[src/rtl/eq_pkg.sv]
// rtl/eq_pkg.sv - shared state encoding and default sizing for the EQ sequencer
package eq_pkg;

  typedef enum logic [1:0] {
    IDLE  = 2'd0,
    RUN   = 2'd1,
    DRAIN = 2'd2,
    DONE  = 2'd3
  } eq_seq_state_t;

  localparam int EQ_TAPS = 1021;
  localparam int EQ_PIPE = 3;

endpackage

[src/rtl/eq_tap_cnt.sv]
// rtl/eq_tap_cnt.sv - loadable up-counter with terminal-count flag for RUN/DRAIN timing
module eq_tap_cnt #(
  parameter int W = 4
) (
  input  logic         clk,
  input  logic         rst,
  input  logic         load_i,
  input  logic [W-1:0] load_val_i,
  input  logic         en_i,
  input  logic [W-1:0] term_i,
  output logic [W-1:0] cnt_o,
  output logic         tc_o
);

  logic [W-1:0] cnt_q, cnt_d;

  always_comb begin
    cnt_d = cnt_q;
    if (load_i) begin
      cnt_d = load_val_i;
    end else if (en_i) begin
      cnt_d = cnt_q + W'(1);
    end
  end

  always_ff @(posedge clk) begin
    if (rst) begin
      cnt_q <= '0;
    end else begin
      cnt_q <= cnt_d;
    end
  end

  assign cnt_o = cnt_q;
  assign tc_o  = (cnt_q == term_i);

endmodule

[src/rtl/eq_seq_ctrl.sv]
// rtl/eq_seq_ctrl.sv - EQ FIR pass sequencer; EQ_OVR_CNT_EN adds the dropped-sample counter ovr_cnt
module eq_seq_ctrl
  import eq_pkg::*;
#(
  parameter int TAPS = EQ_TAPS,
  parameter int PIPE = EQ_PIPE
) (
  input  logic                    clk,
  input  logic                    rst,
  input  logic                    vld,
  input  logic                    clr_ovr,
  output logic                    wrt_smpl_high,
  output logic                    wrt_smpl_low,
  output logic                    seq_high,
  output logic                    seq_low,
  output logic [$clog2(TAPS)-1:0] tap_addr,
  output logic                    out_vld,
  output logic                    busy,
  output logic                    overrun
`ifdef EQ_OVR_CNT_EN
  ,
  output logic [7:0]              ovr_cnt
`endif
);

  localparam int TAW  = $clog2(TAPS);
  localparam int CMAX = (TAPS > PIPE) ? TAPS : PIPE;
  localparam int CW   = $clog2(CMAX);

  eq_seq_state_t state_q, state_d;
  logic          phase_q, low_pass_q;
  logic          ovr_q, ovr_d;
  logic          accept, drop;
  logic          cnt_load, cnt_en, cnt_tc;
  logic [CW-1:0] cnt, term;

  // One counter serves both timed states; its terminal value follows the state.
  assign term = (state_q == RUN) ? CW'(TAPS - 1) : CW'(PIPE - 1);

  eq_tap_cnt #(.W(CW)) u_tap_cnt (
    .clk        (clk),
    .rst        (rst),
    .load_i     (cnt_load),
    .load_val_i ('0),
    .en_i       (cnt_en),
    .term_i     (term),
    .cnt_o      (cnt),
    .tc_o       (cnt_tc)
  );

  always_comb begin
    state_d  = state_q;
    accept   = 1'b0;
    drop     = 1'b0;
    cnt_load = 1'b0;
    cnt_en   = 1'b0;
    case (state_q)
      IDLE: begin
        if (vld) begin
          accept   = 1'b1;
          cnt_load = 1'b1;
          state_d  = RUN;
        end
      end
      RUN: begin
        drop = vld;
        if (cnt_tc) begin
          cnt_load = 1'b1;
          state_d  = DRAIN;
        end else begin
          cnt_en = 1'b1;
        end
      end
      DRAIN: begin
        drop = vld;
        if (cnt_tc) begin
          state_d = DONE;
        end else begin
          cnt_en = 1'b1;
        end
      end
      DONE: begin
        if (vld) begin
          accept   = 1'b1;
          cnt_load = 1'b1;
          state_d  = RUN;
        end else begin
          state_d = IDLE;
        end
      end
      default: state_d = IDLE;
    endcase
  end

  // A new drop wins over a same-cycle clear so no overrun is ever lost.
  always_comb begin
    ovr_d = ovr_q;
    if (drop) begin
      ovr_d = 1'b1;
    end else if (clr_ovr) begin
      ovr_d = 1'b0;
    end
  end

  always_ff @(posedge clk) begin
    if (rst) begin
      state_q    <= IDLE;
      phase_q    <= 1'b0;
      low_pass_q <= 1'b0;
      ovr_q      <= 1'b0;
    end else begin
      state_q <= state_d;
      ovr_q   <= ovr_d;
      if (accept) begin
        phase_q    <= ~phase_q;
        low_pass_q <= ~phase_q;
      end
    end
  end

  always_comb begin
    wrt_smpl_high = 1'b0;
    wrt_smpl_low  = 1'b0;
    seq_high      = 1'b0;
    seq_low       = 1'b0;
    tap_addr      = '0;
    out_vld       = 1'b0;
    busy          = 1'b0;
    overrun       = 1'b0;
    if (!rst) begin
      wrt_smpl_high = accept;
      wrt_smpl_low  = accept & ~phase_q;
      seq_high      = (state_q == RUN);
      seq_low       = (state_q == RUN) & low_pass_q;
      tap_addr      = (state_q == RUN) ? cnt[TAW-1:0] : '0;
      out_vld       = (state_q == DONE);
      busy          = (state_q != IDLE);
      overrun       = ovr_q;
    end
  end

`ifdef EQ_OVR_CNT_EN
  logic [7:0] ovr_cnt_q, ovr_cnt_d;

  always_comb begin
    ovr_cnt_d = ovr_cnt_q;
    if (clr_ovr) begin
      ovr_cnt_d = drop ? 8'd1 : 8'd0;
    end else if (drop && (ovr_cnt_q != 8'hff)) begin
      ovr_cnt_d = ovr_cnt_q + 8'd1;
    end
  end

  always_ff @(posedge clk) begin
    if (rst) begin
      ovr_cnt_q <= 8'd0;
    end else begin
      ovr_cnt_q <= ovr_cnt_d;
    end
  end

  assign ovr_cnt = rst ? 8'd0 : ovr_cnt_q;
`endif

endmodule

[config.mk]
export PLATFORM = asap7
export DESIGN_NAME = eq_seq_ctrl
export DESIGN_NICKNAME = d
export VERILOG_FILES = /design/src/rtl/eq_pkg.sv /design/src/rtl/eq_tap_cnt.sv /design/src/rtl/eq_seq_ctrl.sv
export SDC_FILE = /design/constraint.sdc
export NUM_CORES = 1
export LEC_CHECK = 0
export ABC_AREA = 1
export BUFFER_PORTS_ARGS = -buffer_cell BUFx2_ASAP7_75t_R
export CORE_UTILIZATION = 61
export CORNER = BC
export DETAILED_ROUTE_END_ITERATION = 10
export MAX_ROUTING_LAYER = M5
export PLACE_DENSITY = 0.93
export SETUP_SLACK_MARGIN = 15.0
export SLEW_MARGIN = 5
export SYNTH_ARGS = -nofsm -noshare
export SYNTH_HDL_FRONTEND = slang
export SYNTH_SLANG_ARGS = --single-unit
[constraint.sdc]
# times in ps, capacitances in fF
create_clock -name clk -period 510 [get_ports clk]
set_input_delay 51 -clock clk [delete_from_list [all_inputs] [get_ports clk]]
set_output_delay 51 -clock clk [all_outputs]
set_load 0.5 [all_outputs]
[asap7_excerpts/config.mk]
# From asap7/config.mk (excerpt)
# The design's config.mk overrides what is set with ?=.
export DONT_USE_CELLS          = *x1p*_ASAP7* *xp*_ASAP7*
export DONT_USE_CELLS          += SDF* ICG*
export MIN_ROUTING_LAYER       ?= M2
export MIN_CLK_ROUTING_LAYER   ?= M4
export MAX_ROUTING_LAYER       ?= M7
[asap7_excerpts/tech.lef]
# From asap7/lef/asap7_tech_1x_201209.lef (excerpt)
LAYER M2
  TYPE ROUTING ;
  DIRECTION HORIZONTAL ;
  WIDTH 0.018 ;
  PITCH 0.045 0.036 ;
END M2
LAYER M3
  TYPE ROUTING ;
  DIRECTION VERTICAL ;
  PITCH 0.036 ;
  WIDTH 0.018 ;
END M3
LAYER M4
  TYPE ROUTING ;
  DIRECTION HORIZONTAL ;
  PITCH 0.048 ;
  WIDTH 0.024 ;
END M4
LAYER M5
  TYPE ROUTING ;
  DIRECTION VERTICAL ;
  PITCH 0.048 ;
  WIDTH 0.024 ;
END M5
LAYER M6
  TYPE ROUTING ;
  DIRECTION HORIZONTAL ;
  PITCH 0.064 ;
  WIDTH 0.032 ;
END M6
LAYER M7
  TYPE ROUTING ;
  DIRECTION VERTICAL ;
  PITCH 0.064 ;
  WIDTH 0.032 ;
  TYPE ROUTING ;
  DIRECTION VERTICAL ;
END M7
# From asap7/lef/asap7sc7p5t_28_R_1x_220121a.lef (excerpt)
SITE asap7sc7p5t
  CLASS CORE ;
  SIZE 0.054 BY 0.270 ;
END asap7sc7p5t
[asap7_excerpts/setRC.tcl]
# From asap7/setRC.tcl (excerpt)
# Resistance in kohm and capacitance in fF, per um of wire. Final timing uses extracted values instead.
set_layer_rc -layer M2 -resistance 4.62311E-02 -capacitance 1.84542E-01
set_layer_rc -layer M3 -resistance 3.63251E-02 -capacitance 1.53955E-01
set_layer_rc -layer M4 -resistance 2.03083E-02 -capacitance 1.89434E-01
set_layer_rc -layer M5 -resistance 1.93005E-02 -capacitance 1.71593E-01
set_layer_rc -layer M6 -resistance 1.18619E-02 -capacitance 1.76146E-01
set_layer_rc -layer M7 -resistance 1.25311E-02 -capacitance 1.47030E-01
set_wire_rc -signal -resistance 3.23151E-02 -capacitance 1.73323E-01
set_wire_rc -clock -resistance 5.13971E-02 -capacitance 1.44549E-01
[asap7_excerpts/cells.lib]
/* An excerpt, not the whole library; the values are those that the flow read. Cells: for some kinds
   of gate, the type with the most instances after synthesis (run 1). It also covers part of the
   worst setup path after synthesis (run 1). Some of that path's arcs have their delay table, in
   full. The other tables are samples, cut to their first index points. Units and nominal
   conditions, the same in each file, are given once. Other cells, attributes and tables are
   omitted. */
/* asap7/lib/NLDM/asap7sc7p5t_INVBUF_RVT_FF_nldm_220122.lib.gz */
library (asap7sc7p5t_INVBUF_RVT_FF_nldm_211120) {
  delay_model : table_lookup;
  capacitive_load_unit (1,ff);
  leakage_power_unit : "1pW";
  time_unit : "1ps";
  voltage_unit : "1V";
  input_threshold_pct_fall : 50;
  input_threshold_pct_rise : 50;
  nom_temperature : 0;
  nom_voltage : 0.77;
  output_threshold_pct_fall : 50;
  output_threshold_pct_rise : 50;
  slew_lower_threshold_pct_fall : 10;
  slew_lower_threshold_pct_rise : 10;
  slew_upper_threshold_pct_fall : 90;
  slew_upper_threshold_pct_rise : 90;
  operating_conditions (PVT_0P77V_0C) {
    process : 1;
    temperature : 0;
    voltage : 0.77;
  }
  lu_table_template (delay_template_7x7_x1) {
    variable_1 : input_net_transition;
    variable_2 : total_output_net_capacitance;
  }
  cell (INVx1_ASAP7_75t_R) {
    area : 0.04374;
    leakage_power () {
      value : 32.6162;
    }
    pin (Y) {
      direction : output;
      function : "!A";
    }
    pin (A) {
      direction : input;
      capacitance : 0.683716;
    }
  }
  cell (INVx2_ASAP7_75t_R) {
    area : 0.05832;
    pin (Y) {
      direction : output;
      function : "!A";
      timing () {
        related_pin : "A";
        timing_sense : negative_unate;
        timing_type : combinational;
        cell_rise (delay_template_7x7_x1) {
          index_1 ("5, 10, 20, 40, 80, 160, 320");
          index_2 ("1.44, 2.88, 5.76, 11.52, 23.04, 46.08, 92.16");
          values ( \
            "4.89116, 6.83512, 10.7036, 18.2808, 33.4802, 63.7118, 124.294", \
            "6.27745, 8.52927, 12.3304, 19.9639, 35.1223, 65.3697, 125.889", \
            "8.25895, 11.2629, 15.8389, 23.4689, 38.5453, 68.7406, 129.233", \
            "10.978, 14.9511, 21.1601, 30.3434, 45.7047, 75.9444, 136.188", \
            "14.7425, 20.1642, 28.4331, 40.8575, 59.4439, 89.9515, 150.031", \
            "20.3441, 27.3995, 38.5863, 55.3843, 80.322, 117.479, 178.268", \
            "28.7247, 38.2065, 52.6754, 75.2637, 109.333, 159.068, 234.122" \
          );
        }
      }
    }
    pin (A) {
      direction : input;
      capacitance : 1.32045;
    }
  }
}
/* asap7/lib/NLDM/asap7sc7p5t_SIMPLE_RVT_FF_nldm_211120.lib.gz */
library (asap7sc7p5t_SIMPLE_RVT_FF_nldm_250407) {
  lu_table_template (delay_template_7x7) {
    variable_1 : input_net_transition;
    variable_2 : total_output_net_capacitance;
  }
  power_lut_template (power_template_7x7) {
    variable_1 : input_transition_time;
    variable_2 : total_output_net_capacitance;
  }
  cell (AND3x2_ASAP7_75t_R) {
    area : 0.10206;
    pin (Y) {
      direction : output;
      function : "(A * B * C)";
      timing () {
        related_pin : "A";
        timing_sense : positive_unate;
        timing_type : combinational;
        cell_rise (delay_template_7x7) {
          index_1 ("5, 10, 20, 40, 80, 160, 320");
          index_2 ("1.44, 2.88, 5.76, 11.52, 23.04, 46.08, 92.16");
          values ( \
            "19.7908, 22.7188, 27.5813, 36.007, 51.625, 82.1707, 143.01", \
            "21.0839, 24.0122, 28.8687, 37.2853, 52.9175, 83.4654, 144.317", \
            "23.8646, 26.776, 31.6239, 40.0569, 55.6743, 86.2347, 147.083", \
            "28.2914, 31.2559, 36.2005, 44.7001, 60.3662, 90.9164, 151.755", \
            "34.4359, 37.4083, 42.3086, 50.8737, 66.7762, 97.4245, 158.276", \
            "42.8951, 46.0487, 51.075, 59.6349, 75.3844, 106.149, 167.247", \
            "54.5027, 57.9922, 63.3499, 72.1495, 87.9087, 118.352, 179.421" \
          );
        }
      }
    }
    pin (A) {
      direction : input;
      capacitance : 0.654126;
    }
    pin (B) {
      direction : input;
      capacitance : 0.612335;
    }
    pin (C) {
      direction : input;
      capacitance : 0.645518;
    }
  }
  cell (NAND2x1_ASAP7_75t_R) {
    area : 0.08748;
    cell_leakage_power : 73.0228;
    leakage_power () {
      value : 73.0228;
    }
    pin (Y) {
      direction : output;
      function : "(!A) + (!B)";
      internal_power () {
        related_pin : "B";
        rise_power (power_template_7x7) {
          index_1 ("5, 10, 20");
          index_2 ("0.72, 1.44, 2.88");
          values ( \
            "0.258992, 0.283162, 0.305277", \
            "0.236216, 0.257186, 0.281577", \
            "0.228164, 0.240709, 0.257539" \
          );
        }
      }
    }
    pin (A) {
      direction : input;
      capacitance : 1.07898;
    }
    pin (B) {
      direction : input;
      capacitance : 1.08055;
    }
  }
  cell (NOR2x1_ASAP7_75t_R) {
    area : 0.08748;
    cell_leakage_power : 45.8729;
    leakage_power () {
      value : 45.8729;
    }
    pin (Y) {
      direction : output;
      function : "(!A * !B)";
      timing () {
        related_pin : "B";
        timing_sense : negative_unate;
        timing_type : combinational;
        cell_fall (delay_template_7x7) {
          index_1 ("5, 10, 20, 40, 80, 160, 320");
          index_2 ("0.72, 1.44, 2.88, 5.76, 11.52, 23.04, 46.08");
          values ( \
            "5.76459, 7.58798, 11.061, 17.8188, 31.1867, 57.8425, 111.108", \
            "7.09374, 9.07232, 12.5792, 19.3799, 32.7821, 59.4597, 112.744", \
            "8.81029, 11.4265, 15.6103, 22.5113, 35.9617, 62.696, 115.993", \
            "11.1162, 14.5169, 20.0074, 28.5541, 42.3803, 69.1332, 122.453", \
            "14.1667, 18.6409, 25.8586, 37.1815, 54.4579, 82.1005, 135.469", \
            "18.2503, 24.149, 33.5791, 48.4299, 71.3225, 106.142, 161.47", \
            "23.5388, 31.4111, 43.8414, 63.4648, 93.5587, 139.744, 209.659" \
          );
        }
      }
    }
    pin (A) {
      direction : input;
      capacitance : 1.08944;
    }
    pin (B) {
      direction : input;
      capacitance : 1.10419;
    }
  }
}
# Use of the excerpt's cells after synthesis (run 1)
# synth_cells_by_type
lib_cell	count	total_area_um2
NAND2x1	20	1.750
NOR2x1	17	1.487
INVx1	16	0.700
INVx2	2	0.117
AND3x2	1	0.102
other types (22)	83	12.422
all cells	139	16.577

# Worst setup path after synthesis (run 1), arc by arc
# OpenSTA, ideal clock, no wires.
# synth_path_start
path_type	reg-to-output
launch_clock_arrival_ps	0.0
# synth_path_arcs
lib_cell	arc	edge_in_out	in_slew_ps	fanout	load_fF	arc_delay_ps	t_out_ps
DFFHQNx1	CLK -> QN	rise -> fall	0.0	2	3.43	41.7	41.7
INVx2	A -> Y	fall -> rise	27.3	4	3.45	13.6	55.4
NOR2x1	B -> Y	rise -> fall	16.7	3	4.10	17.5	72.9
NOR2x2	B -> Y	fall -> rise	29.0	2	3.26	14.2	87.0
AND3x2	A -> Y	rise -> rise	18.3	3	1.75	24.0	111.0
AND2x2	A -> Y	rise -> rise	11.6	2	1.13	15.4	126.4
# synth_path_end
arrival_ps	126.4
required_ps	459.0
slack_ps	332.6

==> results of run 1 <==
kinds of logic after synthesis:
family | synth area share, %
flip-flops | 24.63
AND/OR/NAND/NOR | 42.39
XOR/XNOR | 4.837
AO/OA/AOI/OAI | 17.94
buffers and inverters | 10.20
Yosys cell counts, types with 2 or more instances:
master | instances | area, sq um
XOR2x2 | 5 | 0.8019
INVx2 | 2 | 0.1166
AND2x2 | 3 | 0.2624
AOI211x1 | 2 | 0.3499
NAND2x2 | 2 | 0.2916
NAND2x1 | 20 | 1.750
NOR3x1 | 4 | 0.6415
BUFx2 | 2 | 0.1458
BUFx3 | 2 | 0.1750
OA21x2 | 2 | 0.2041
INVx1 | 16 | 0.6998
NOR2x1 | 17 | 1.487
OAI21x1 | 9 | 1.050
NAND3x1 | 5 | 0.8019
AOI21x1 | 10 | 1.166
NOR2x2 | 2 | 0.2916
AND3x1 | 13 | 1.137
DFFHQNx1 | 14 | 4.082
worst max-delay path, delay by kind of cell, from the launching register on:
kind / cells / cell delay [ps]
AND/OR/NAND/NOR: 4 / 108
buffers and inverters: 2 / 25
flip-flops: 1 / 50
sequential cells by signal, summed over array words and instances, names as in the netlist:
| register | flops |
|---|---|
| low_pass_q | 1 |
| ovr_q | 1 |
| u_tap_cnt.cnt_o | 10 |
| state_q | 2 |
final timing paths:
check / endpoint / slack [ps] / cells past startpoint
max: wrt_smpl_low / 242 / 6
min: ovr_q / 33 / 3
max reg2reg: u_tap_cnt.cnt_o[6] / 301 / 6
min reg2reg: low_pass_q / 48 / 2
power breakdown:
group / internal [mW] / leakage (nW) / switching (mW)
registers: 0.0431 / 2.30 / 0.00149
clock network: 0.00800 / 0.130 / 0.0131
logic: 0.00542 / 8.45 / 0.0133
total: 0.0566 / 10.9 / 0.0279
per-layer routing:
metal	global-route usage [%]	up-vias	wire (um)
M1	-	479	-
M2	14.51	594	99
M3	15.38	70	142
M4	2.131	16	27
M5	2.934	0	11
M6	-	0	0
M7	-	-	0
through the flow:
stage               instance area, sq um  worst slack, ps  power (mW)  utilization [%]
floorplan                          16.58            332.6     0.06396                -
global placement                   18.44            281.9     0.06456            69.35
CTS                                18.66            241.4     0.08488            70.18
finish                             18.66            242.1     0.08442            70.18
detailed placement                 18.44            277.9     0.06493            69.35
global route                       18.66            232.2     0.08696            70.18
area by class of cell:
type	count	area [sq um]	share of cell area (%)
flip-flops and latches	14	4.082	21.87
multi-input cells	99	10.80	57.89
repair buffers	20	1.458	7.812
inverters	20	0.9914	5.312
clock buffers	3	0.2187	1.172
well taps	38	1.108	5.937
==> reports/qor.csv, run 1 <==
stage,metric,value,unit
worst_setup_path,worst endpoint required time,459,ps
synthesis,async set-or-reset flop fraction in the synthesized netlist,0,%
worst_setup_path,Worst Setup Path Type,reg2out,
clock_network,CTS tree,built,
synthesis,Syn Std Cell Area,16.58,sq um
timing,Final period util,52.53,%
die,Core Rows,19,
outcome,outcome,"complete, no violations",
timing,WHS,33.42,ps
drt,DR vias,1159,
clock_network,TritonCTS Sinks,14,
die,die area,52.03,sq um
layout,Final Non-Filler Cells,194,
worst_setup_path,"Arr. time, crit path",217,ps
worst_setup_path,CP Capture Type,primary output,
pwr,Power Density,4524,nW/um^2
drt,Final ANT Viol Nets,0,
flow_run,Max-cap violations,0,
layout,most frequent cells in the layout,"23 x BUFx2, 20 x NAND2x1, 17 x NOR2x1",
clock_network,post-CTS setup buffers,0,
worst_setup_path,CP max stage delay,50,ps
min_path,min-delay src,clr_ovr,
timing,"Min Clock Period, post-route",267.9,ps
die,Die H,7.213,um
global_route,largest net degree at the start of global routing,18,
layout,area delta synth->final,12.58,%
clock_network,htree depth,1,
timing,measured slew at the worst slew-check pin,87.72,ps
worst_setup_path,crit path from,state_q[1],
timing,relative max-transition margin,72.59,%
synthesis,Netlist cell types,27,
clock_network,worst skew pair latency,31,ps
layout,n_diodes,0,
timing,Final Max Tran Viols,0,
die,core area,26.59,sq um
die,num ports,21,
drt,WL final,280,um
worst_setup_path,CP most frequent cell,NOR2x2,
layout,layout cell share with drive strength beyond 1,28.21,%
die,initial core utilization,62.33,%
clock_network,post_cts resized,0,
worst_setup_path,CP cell instances,"INVx3, NOR2x2, NOR2x2, AND3x2, AND2x2, BUFx2",
timing,# setup viols final,0,
synthesis,synth warn,1,
clock_network,CTS root buf,BUFx2,
global_route,Total GRT Usage,9.384,%
timing,setup_tns,0,ps
worst_setup_path,maximum fanout along the worst path,16,
worst_setup_path,Worst Setup Start Kind,flop,
global_route,first-pass GRT wire length,481,um
global_route,grt total ovfl,0,
clock_network,Num CTS Buffers,3,
timing,final count of hold timing violations,0,
worst_setup_path,highest-delay cell along the critical path,DFFHQNx1,
layout,# nets final,162,
place,GPL Wtd Cong,0.5059,
min_path,worst min-delay path class,in2reg,
clock_network,hold bufs inserted after CTS,0,
synthesis,prevailing post-synth register cell,DFFHQNx1,
drt,drt drc,0,
synthesis,register bit total from synthesis,14,
drt,Starting DRT DRC Count,59,
layout,Filler cells,127,
drt,drt first pass iters,4,
synthesis,syn_nets,143,
global_route,vias in the first global route,1195,
timing,f_max,3732,MHz
synthesis,Post-Syn Area per Cell,0.1193,sq um
drt,drt wl/cell,1.443,um
place,placed cells,191,
pwr,"IR drop worst, VDD",0.002337,V
synthesis,"Seq/Total Area, Yosys",24.63,%
place,IO buf count,20,
pwr,Leak,10.87,nW
clock_network,"CTS clk-pin slew, worst paths",18,ps
place,Post-DP HPWL,226.5,um
synthesis,cells after synthesis,139,
timing,RSZ-0062 raised after global routing,no,
die,Die Width,7.213,um
layout,most common library cell in the layout ignoring fill and taps,BUFx2,
worst_setup_path,worst flop-to-flop path startpoint,state_q[1],
clock_network,Clock Path Buffers,2,
timing,Clock Skew,1.852,ps
drt,Via-to-Cell Ratio,5.974,
(Power assumes the default switching activity.)
==> run 2: changes to the inputs <==
Settings changed: CORE_UTILIZATION 61 to 51, PLACE_DENSITY 0.93 to 0.84.
Clock period 510 ps to 220 ps, I/O delays scaled along.
==> run 2 against run 1 <==
Combinational power grew to 2.5 times the previous value. Utilization fell by 7.0 points. Design area rose by 3.7%. Critical path type unchanged. Critical endpoint unchanged.
==> reports/qor.csv, run 2 (synthesized netlist as in run 1, its figures left out) <==
stage,metric,value,unit,change
worst_setup_path,CP Capture Type,primary output,,unchanged
timing,Final period util,89.86,%,
place,placed cells,196,,was 191
clock_network,CTS tree,built,,unchanged
worst_setup_path,Worst Setup Path Type,reg2out,,unchanged
timing,measured slew at the worst slew-check pin,62.29,ps,was 87.72 ps
layout,n_diodes,0,,unchanged
die,Die Width,7.701,um,was 7.213 um
worst_setup_path,Worst Setup Start Kind,flop,,unchanged
timing,# setup viols final,0,,unchanged
die,num ports,21,,unchanged
timing,Final Max Tran Viols,0,,unchanged
layout,Multi-input gate area,10.80,sq um,unchanged
clock_network,Clock Path Buffers,2,,unchanged
layout,area delta synth->final,16.71,%,was 12.58%
timing,"Min Clock Period, post-route",197.7,ps,
layout,Final Non-Filler Cells,202,,was 194
die,die area,59.31,sq um,was 52.03 sq um
drt,DRT M2 WL,109,um,was 99 um
clock_network,Num CTS Buffers,3,,unchanged
layout,most frequent cells in the layout,"23 x BUFx2, 20 x NAND2x1, 17 x NOR2x1",,unchanged
place,Post-DP HPWL,230.7,um,was 226.5 um
layout,Largest register FFs,10,,unchanged
layout,Filler cells,166,,was 127
drt,M3 WL,143,um,was 142 um
clock_network,"CTS clk-pin slew, worst paths",20,ps,was 18 ps
worst_setup_path,maximum fanout along the worst path,10,,was 16
outcome,outcome,"complete, no violations",,unchanged
die,initial core utilization,54.14,%,was 62.33%
timing,final count of hold timing violations,0,,unchanged
global_route,grt total ovfl,0,,unchanged
drt,routed wl M4,22,um,was 27 um
clock_network,htree depth,1,,unchanged
worst_setup_path,worst endpoint required time,198,ps,was 459 ps
global_route,vias in the first global route,1157,,was 1195
drt,Via-to-Cell Ratio,5.772,,was 5.974
global_route,Total GRT Usage,8.409,%,was 9.384%
clock_network,TritonCTS Sinks,14,,unchanged
timing,RSZ-0062 raised after global routing,no,,unchanged
drt,WL final,283,um,was 280 um
drt,drt drc,0,,unchanged
place,GPL Wtd Cong,0.5473,,was 0.5059
place,IO buf count,20,,unchanged
worst_setup_path,"Arr. time, crit path",176,ps,was 217 ps
global_route,largest net degree at the start of global routing,17,,was 18
worst_setup_path,worst reg2reg path depth,6,,unchanged
drt,DR top layer,M5,,unchanged
min_path,worst min-delay path class,in2reg,,unchanged
drt,drt first pass iters,3,,was 4
layout,most common library cell in the layout ignoring fill and taps,BUFx2,,unchanged
clock_network,CTS root buf,BUFx2,,unchanged
drt,DR vias,1166,,was 1159
timing,setup_tns,0,ps,unchanged
pwr,Power Density,10990,nW/um^2,was 4524 nW/um^2
pwr,Leak,11.62,nW,was 10.87 nW
drt,Starting DRT DRC Count,25,,was 59
timing,Clock Skew,2.449,ps,was 1.852 ps
die,Die H,7.701,um,was 7.213 um
pwr,"IR drop worst, VDD",0.007453,V,was 0.002337 V
flow_run,Max-cap violations,0,,unchanged
timing,f_max,5058,MHz,
die,core area,30.62,sq um,was 26.59 sq um
layout,# nets final,167,,was 162
min_path,Cells on Worst Hold Path,3,,unchanged
drt,drt wl/cell,1.401,um,was 1.443 um
layout,layout cell share with drive strength beyond 1,31.48,%,was 28.21%
die,Core Rows,20,,was 19
clock_network,worst skew pair latency,32,ps,was 31 ps
drt,Final ANT Viol Nets,0,,unchanged
timing,relative max-transition margin,80.53,%,was 72.59%
global_route,first-pass GRT wire length,496,um,was 481 um
layout,Register Area,4.097,sq um,was 4.082 sq um
run 2: changes by cell type in the layout (fill, tap and decap cells not counted):
cell,change
BUFx6f,+1
DFFHQNx2,+1
BUFx4f,+1
BUFx3,+4
DFFHQNx1,-1
run 2: repair_timing:
action / CTS / global route
resized for setup: 0 / 1
setup buffers: 1 / 1
hold buffers: 0 / 0
pin swaps: 1 / 0
endpoints found under the setup margin: 1 / 1
cloned: 0 / 0
run 2: worst max-delay path, cell delays in order (launching register included):
cell and delay (ps):
DFFHQNx2 49, INVx3 11, NOR2x2 19, NOR2x2 11, AND3x2 24, AND2x2 16, BUFx2 13
run 2: metrics by stage:
stage	area [sq um]	util (%)	hold slack, ps	power (mW)	worst slack (ps)
2_1_floorplan	16.58	-	27.20	0.1483	44.98
3_3_place_gp	18.76	61.29	39.32	0.1531	35.05
3_5_place_dp	18.76	61.29	40.03	0.1537	32.00
4_1_cts	19.19	62.67	4.024	0.2137	17.47
5_1_grt	19.35	63.19	3.326	0.2190	16.19
6_report	19.35	63.19	4.398	0.2126	22.31
run 2: final cells by class:
cell class                 instances  share of cell area [%]
clock buffer                       4                   1.733
tap                               40                   6.029
multi-input combinational         99                   55.84
sequential                        14                   21.18
timing repair buffer              25                   10.10
inverter                          20                   5.124
run 2: final timing paths:
path,endpoint,from,slack (ps)
worst min-delay path,ovr_q,clr_ovr,4
worst min register to register,u_tap_cnt.cnt_o[1],u_tap_cnt.cnt_o[1],48
worst max-delay path,wrt_smpl_low,state_q[1],22
worst max register to register,u_tap_cnt.cnt_o[2],u_tap_cnt.cnt_o[7],29
run 2: power breakdown:
part / internal, mW / total, mW / switching [mW]
sequential: 0.0999 / 0.103 / 0.00347
clock: 0.0293 / 0.0618 / 0.0325
combinational: 0.0157 / 0.0475 / 0.0318
run 2: layer usage:
layer  vias to the layer above  GRT usage (%)
M1                         490              -
M2                         612          13.83
M3                          51          13.47
M4                          13          1.979
M5                           0          1.948
M6                           0              -
M7                           -              -
==> run 3: changes to the inputs <==
==> constraint.sdc (replaced) <==
# times in ps, capacitances in fF
create_clock -name clk -period 220 [get_ports clk]
set_input_delay 11 -clock clk [delete_from_list [all_inputs] [get_ports clk]]
set_output_delay 11 -clock clk [all_outputs]
set_load 0.5 [all_outputs]
==> run 3 against run 2 <==
Clock skew decreased by 0.16 ps. Maximum frequency about the same. Global-route usage down 0.17 points.
==> reports/qor.csv, run 3 (synthesized netlist as in run 1, its figures left out) <==
stage,metric,value,unit,change
outcome,outcome,"complete, no violations",,unchanged
worst_setup_path,Worst Setup Start Kind,flop,,unchanged
min_path,worst min-delay path class,in2reg,,unchanged
worst_setup_path,maximum fanout along the worst path,9,,was 10
timing,measured slew at the worst slew-check pin,65.60,ps,was 62.29 ps
pwr,Power Density,10480,nW/um^2,was 10990 nW/um^2
layout,most common library cell in the layout ignoring fill and taps,BUFx2,,unchanged
clock_network,CTS root buf,BUFx2,,unchanged
clock_network,htree depth,1,,unchanged
layout,Filler cells,177,,was 166
die,initial core utilization,54.14,%,unchanged
worst_setup_path,worst endpoint required time,209,ps,was 198 ps
timing,Clock Skew,2.291,ps,was 2.449 ps
die,num ports,21,,unchanged
global_route,first-pass GRT wire length,484,um,was 496 um
place,GPL Wtd Cong,0.5516,,was 0.5473
pwr,"IR drop worst, VDD",0.006559,V,was 0.007453 V
place,Post-DP HPWL,224.2,um,was 230.7 um
layout,final core occ,63.90,%,was 63.19%
worst_setup_path,"Arr. time, crit path",187,ps,was 176 ps
drt,drt wl/cell,1.393,um,was 1.401 um
die,Die Width,7.701,um,unchanged
timing,"Min Clock Period, post-route",197.8,ps,was 197.7 ps
global_route,Total GRT Usage,8.243,%,was 8.409%
drt,DRT M2 WL,119,um,was 109 um
drt,drt first pass iters,3,,unchanged
drt,DR top layer,M5,,unchanged
drt,WL final,287,um,was 283 um
worst_setup_path,Worst Setup Path Type,reg2out,,unchanged
timing,Final Max Tran Viols,0,,unchanged
timing,RSZ-0062 raised after global routing,no,,unchanged
timing,WHS,6.099,ps,was 4.398 ps
layout,most frequent cells in the layout,"25 x BUFx2, 20 x NAND2x1, 17 x NOR2x1",,"was 23 x BUFx2, 20 x NAND2x1, 17 x NOR2x1"
timing,final count of hold timing violations,0,,unchanged
layout,area delta synth->final,18.03,%,was 16.71%
layout,Largest register FFs,10,,unchanged
drt,Starting DRT DRC Count,28,,was 25
drt,Via-to-Cell Ratio,5.646,,was 5.772
layout,n_diodes,0,,unchanged
drt,routed wl M4,14,um,was 22 um
drt,M3 WL,141,um,was 143 um
global_route,vias in the first global route,1142,,was 1157
clock_network,CTS tree,built,,unchanged
layout,# nets final,172,,was 167
die,core area,30.62,sq um,unchanged
die,Core Rows,20,,unchanged
timing,f_max,5057,MHz,was 5058 MHz
drt,Final ANT Viol Nets,0,,unchanged
timing,# setup viols final,0,,unchanged
timing,Final period util,89.89,%,was 89.86%
timing,setup_tns,0,ps,unchanged
clock_network,"CTS clk-pin slew, worst paths",19,ps,was 20 ps
die,Die H,7.701,um,unchanged
global_route,grt total ovfl,0,,unchanged
pwr,Leak,11.69,nW,was 11.62 nW
clock_network,Clock Path Buffers,2,,unchanged
flow_run,Max-cap violations,0,,unchanged
drt,DR vias,1163,,was 1166
clock_network,Num CTS Buffers,3,,unchanged
clock_network,TritonCTS Sinks,14,,unchanged
layout,layout cell share with drive strength beyond 1,32.53,%,was 31.48%
clock_network,worst skew pair latency,31,ps,was 32 ps
timing,relative max-transition margin,79.50,%,was 80.53%
place,IO buf count,20,,unchanged
global_route,largest net degree at the start of global routing,17,,unchanged
worst_setup_path,CP Capture Type,primary output,,unchanged
die,die area,59.31,sq um,unchanged
drt,drt drc,0,,unchanged
-- run 3: cell count changes in the layout (fill, tap and decap cells not counted), sizes merged --
cell  previous run  this run
BUF             29        33
-- run 3: repair_timing --
action,4_1_cts,5_1_grt
gates resized for setup,0,0
setup buffers,1,4
setup endpoints to repair,1,1
pin swaps,0,1
endpoints found under the hold margin,1,0
hold buffers,2,0
-- run 3: final cells by class --
cell class | count | area [sq um] | area share, %
sequential | 14 | 4.082 | 20.86
clock buffer | 3 | 0.2187 | 1.118
inverter | 20 | 0.9914 | 5.067
tap | 40 | 1.166 | 5.961
multi-input combinational | 99 | 10.80 | 55.22
timing repair buffer | 30 | 2.304 | 11.77
-- run 3: critical path, cell delays in order (launching register included) --
cell      delay (ps)
DFFHQNx1          49
INVx3             12
NOR2x2            19
NOR2x2            18
AND3x2            26
AND2x2            16
BUFx2             13
-- run 3: power by group --
group | internal [mW] | switching, mW
Clock | 0.0186 | 0.0306
Combinational | 0.0195 | 0.0330
Sequential | 0.100 | 0.00351
-- run 3: stage by stage --
stage / instance area, sq um / worst slack, ps / power (mW) / instances
6_report: 19.57 / 22.24 / 0.2051 / 206
5_1_grt: 19.57 / 15.74 / 0.2112 / 206
4_1_cts: 19.22 / 16.32 / 0.2014 / 202
3_5_place_dp: 18.76 / 33.86 / 0.1539 / 196
3_3_place_gp: 18.76 / 36.30 / 0.1533 / 196
2_1_floorplan: 16.58 / 44.98 / 0.1483 / 139
-- run 3: final timing paths --
kind,from,to,slack [ps],depth (start not counted)
max reg2reg,u_tap_cnt.cnt_o[7],u_tap_cnt.cnt_o[1],30,6
min,vld,low_pass_q,6,3
max,state_q[1],wrt_smpl_low,22,6
min reg2reg,u_tap_cnt.cnt_o[1],u_tap_cnt.cnt_o[1],48,1
-- run 3: layer usage --
metal | track usage (%) | vias up
M1 | - | 499
M2 | 13.98 | 620
M3 | 12.30 | 31
M4 | 1.555 | 13
M5 | 3.030 | 0
M6 | - | 0
M7 | - | -
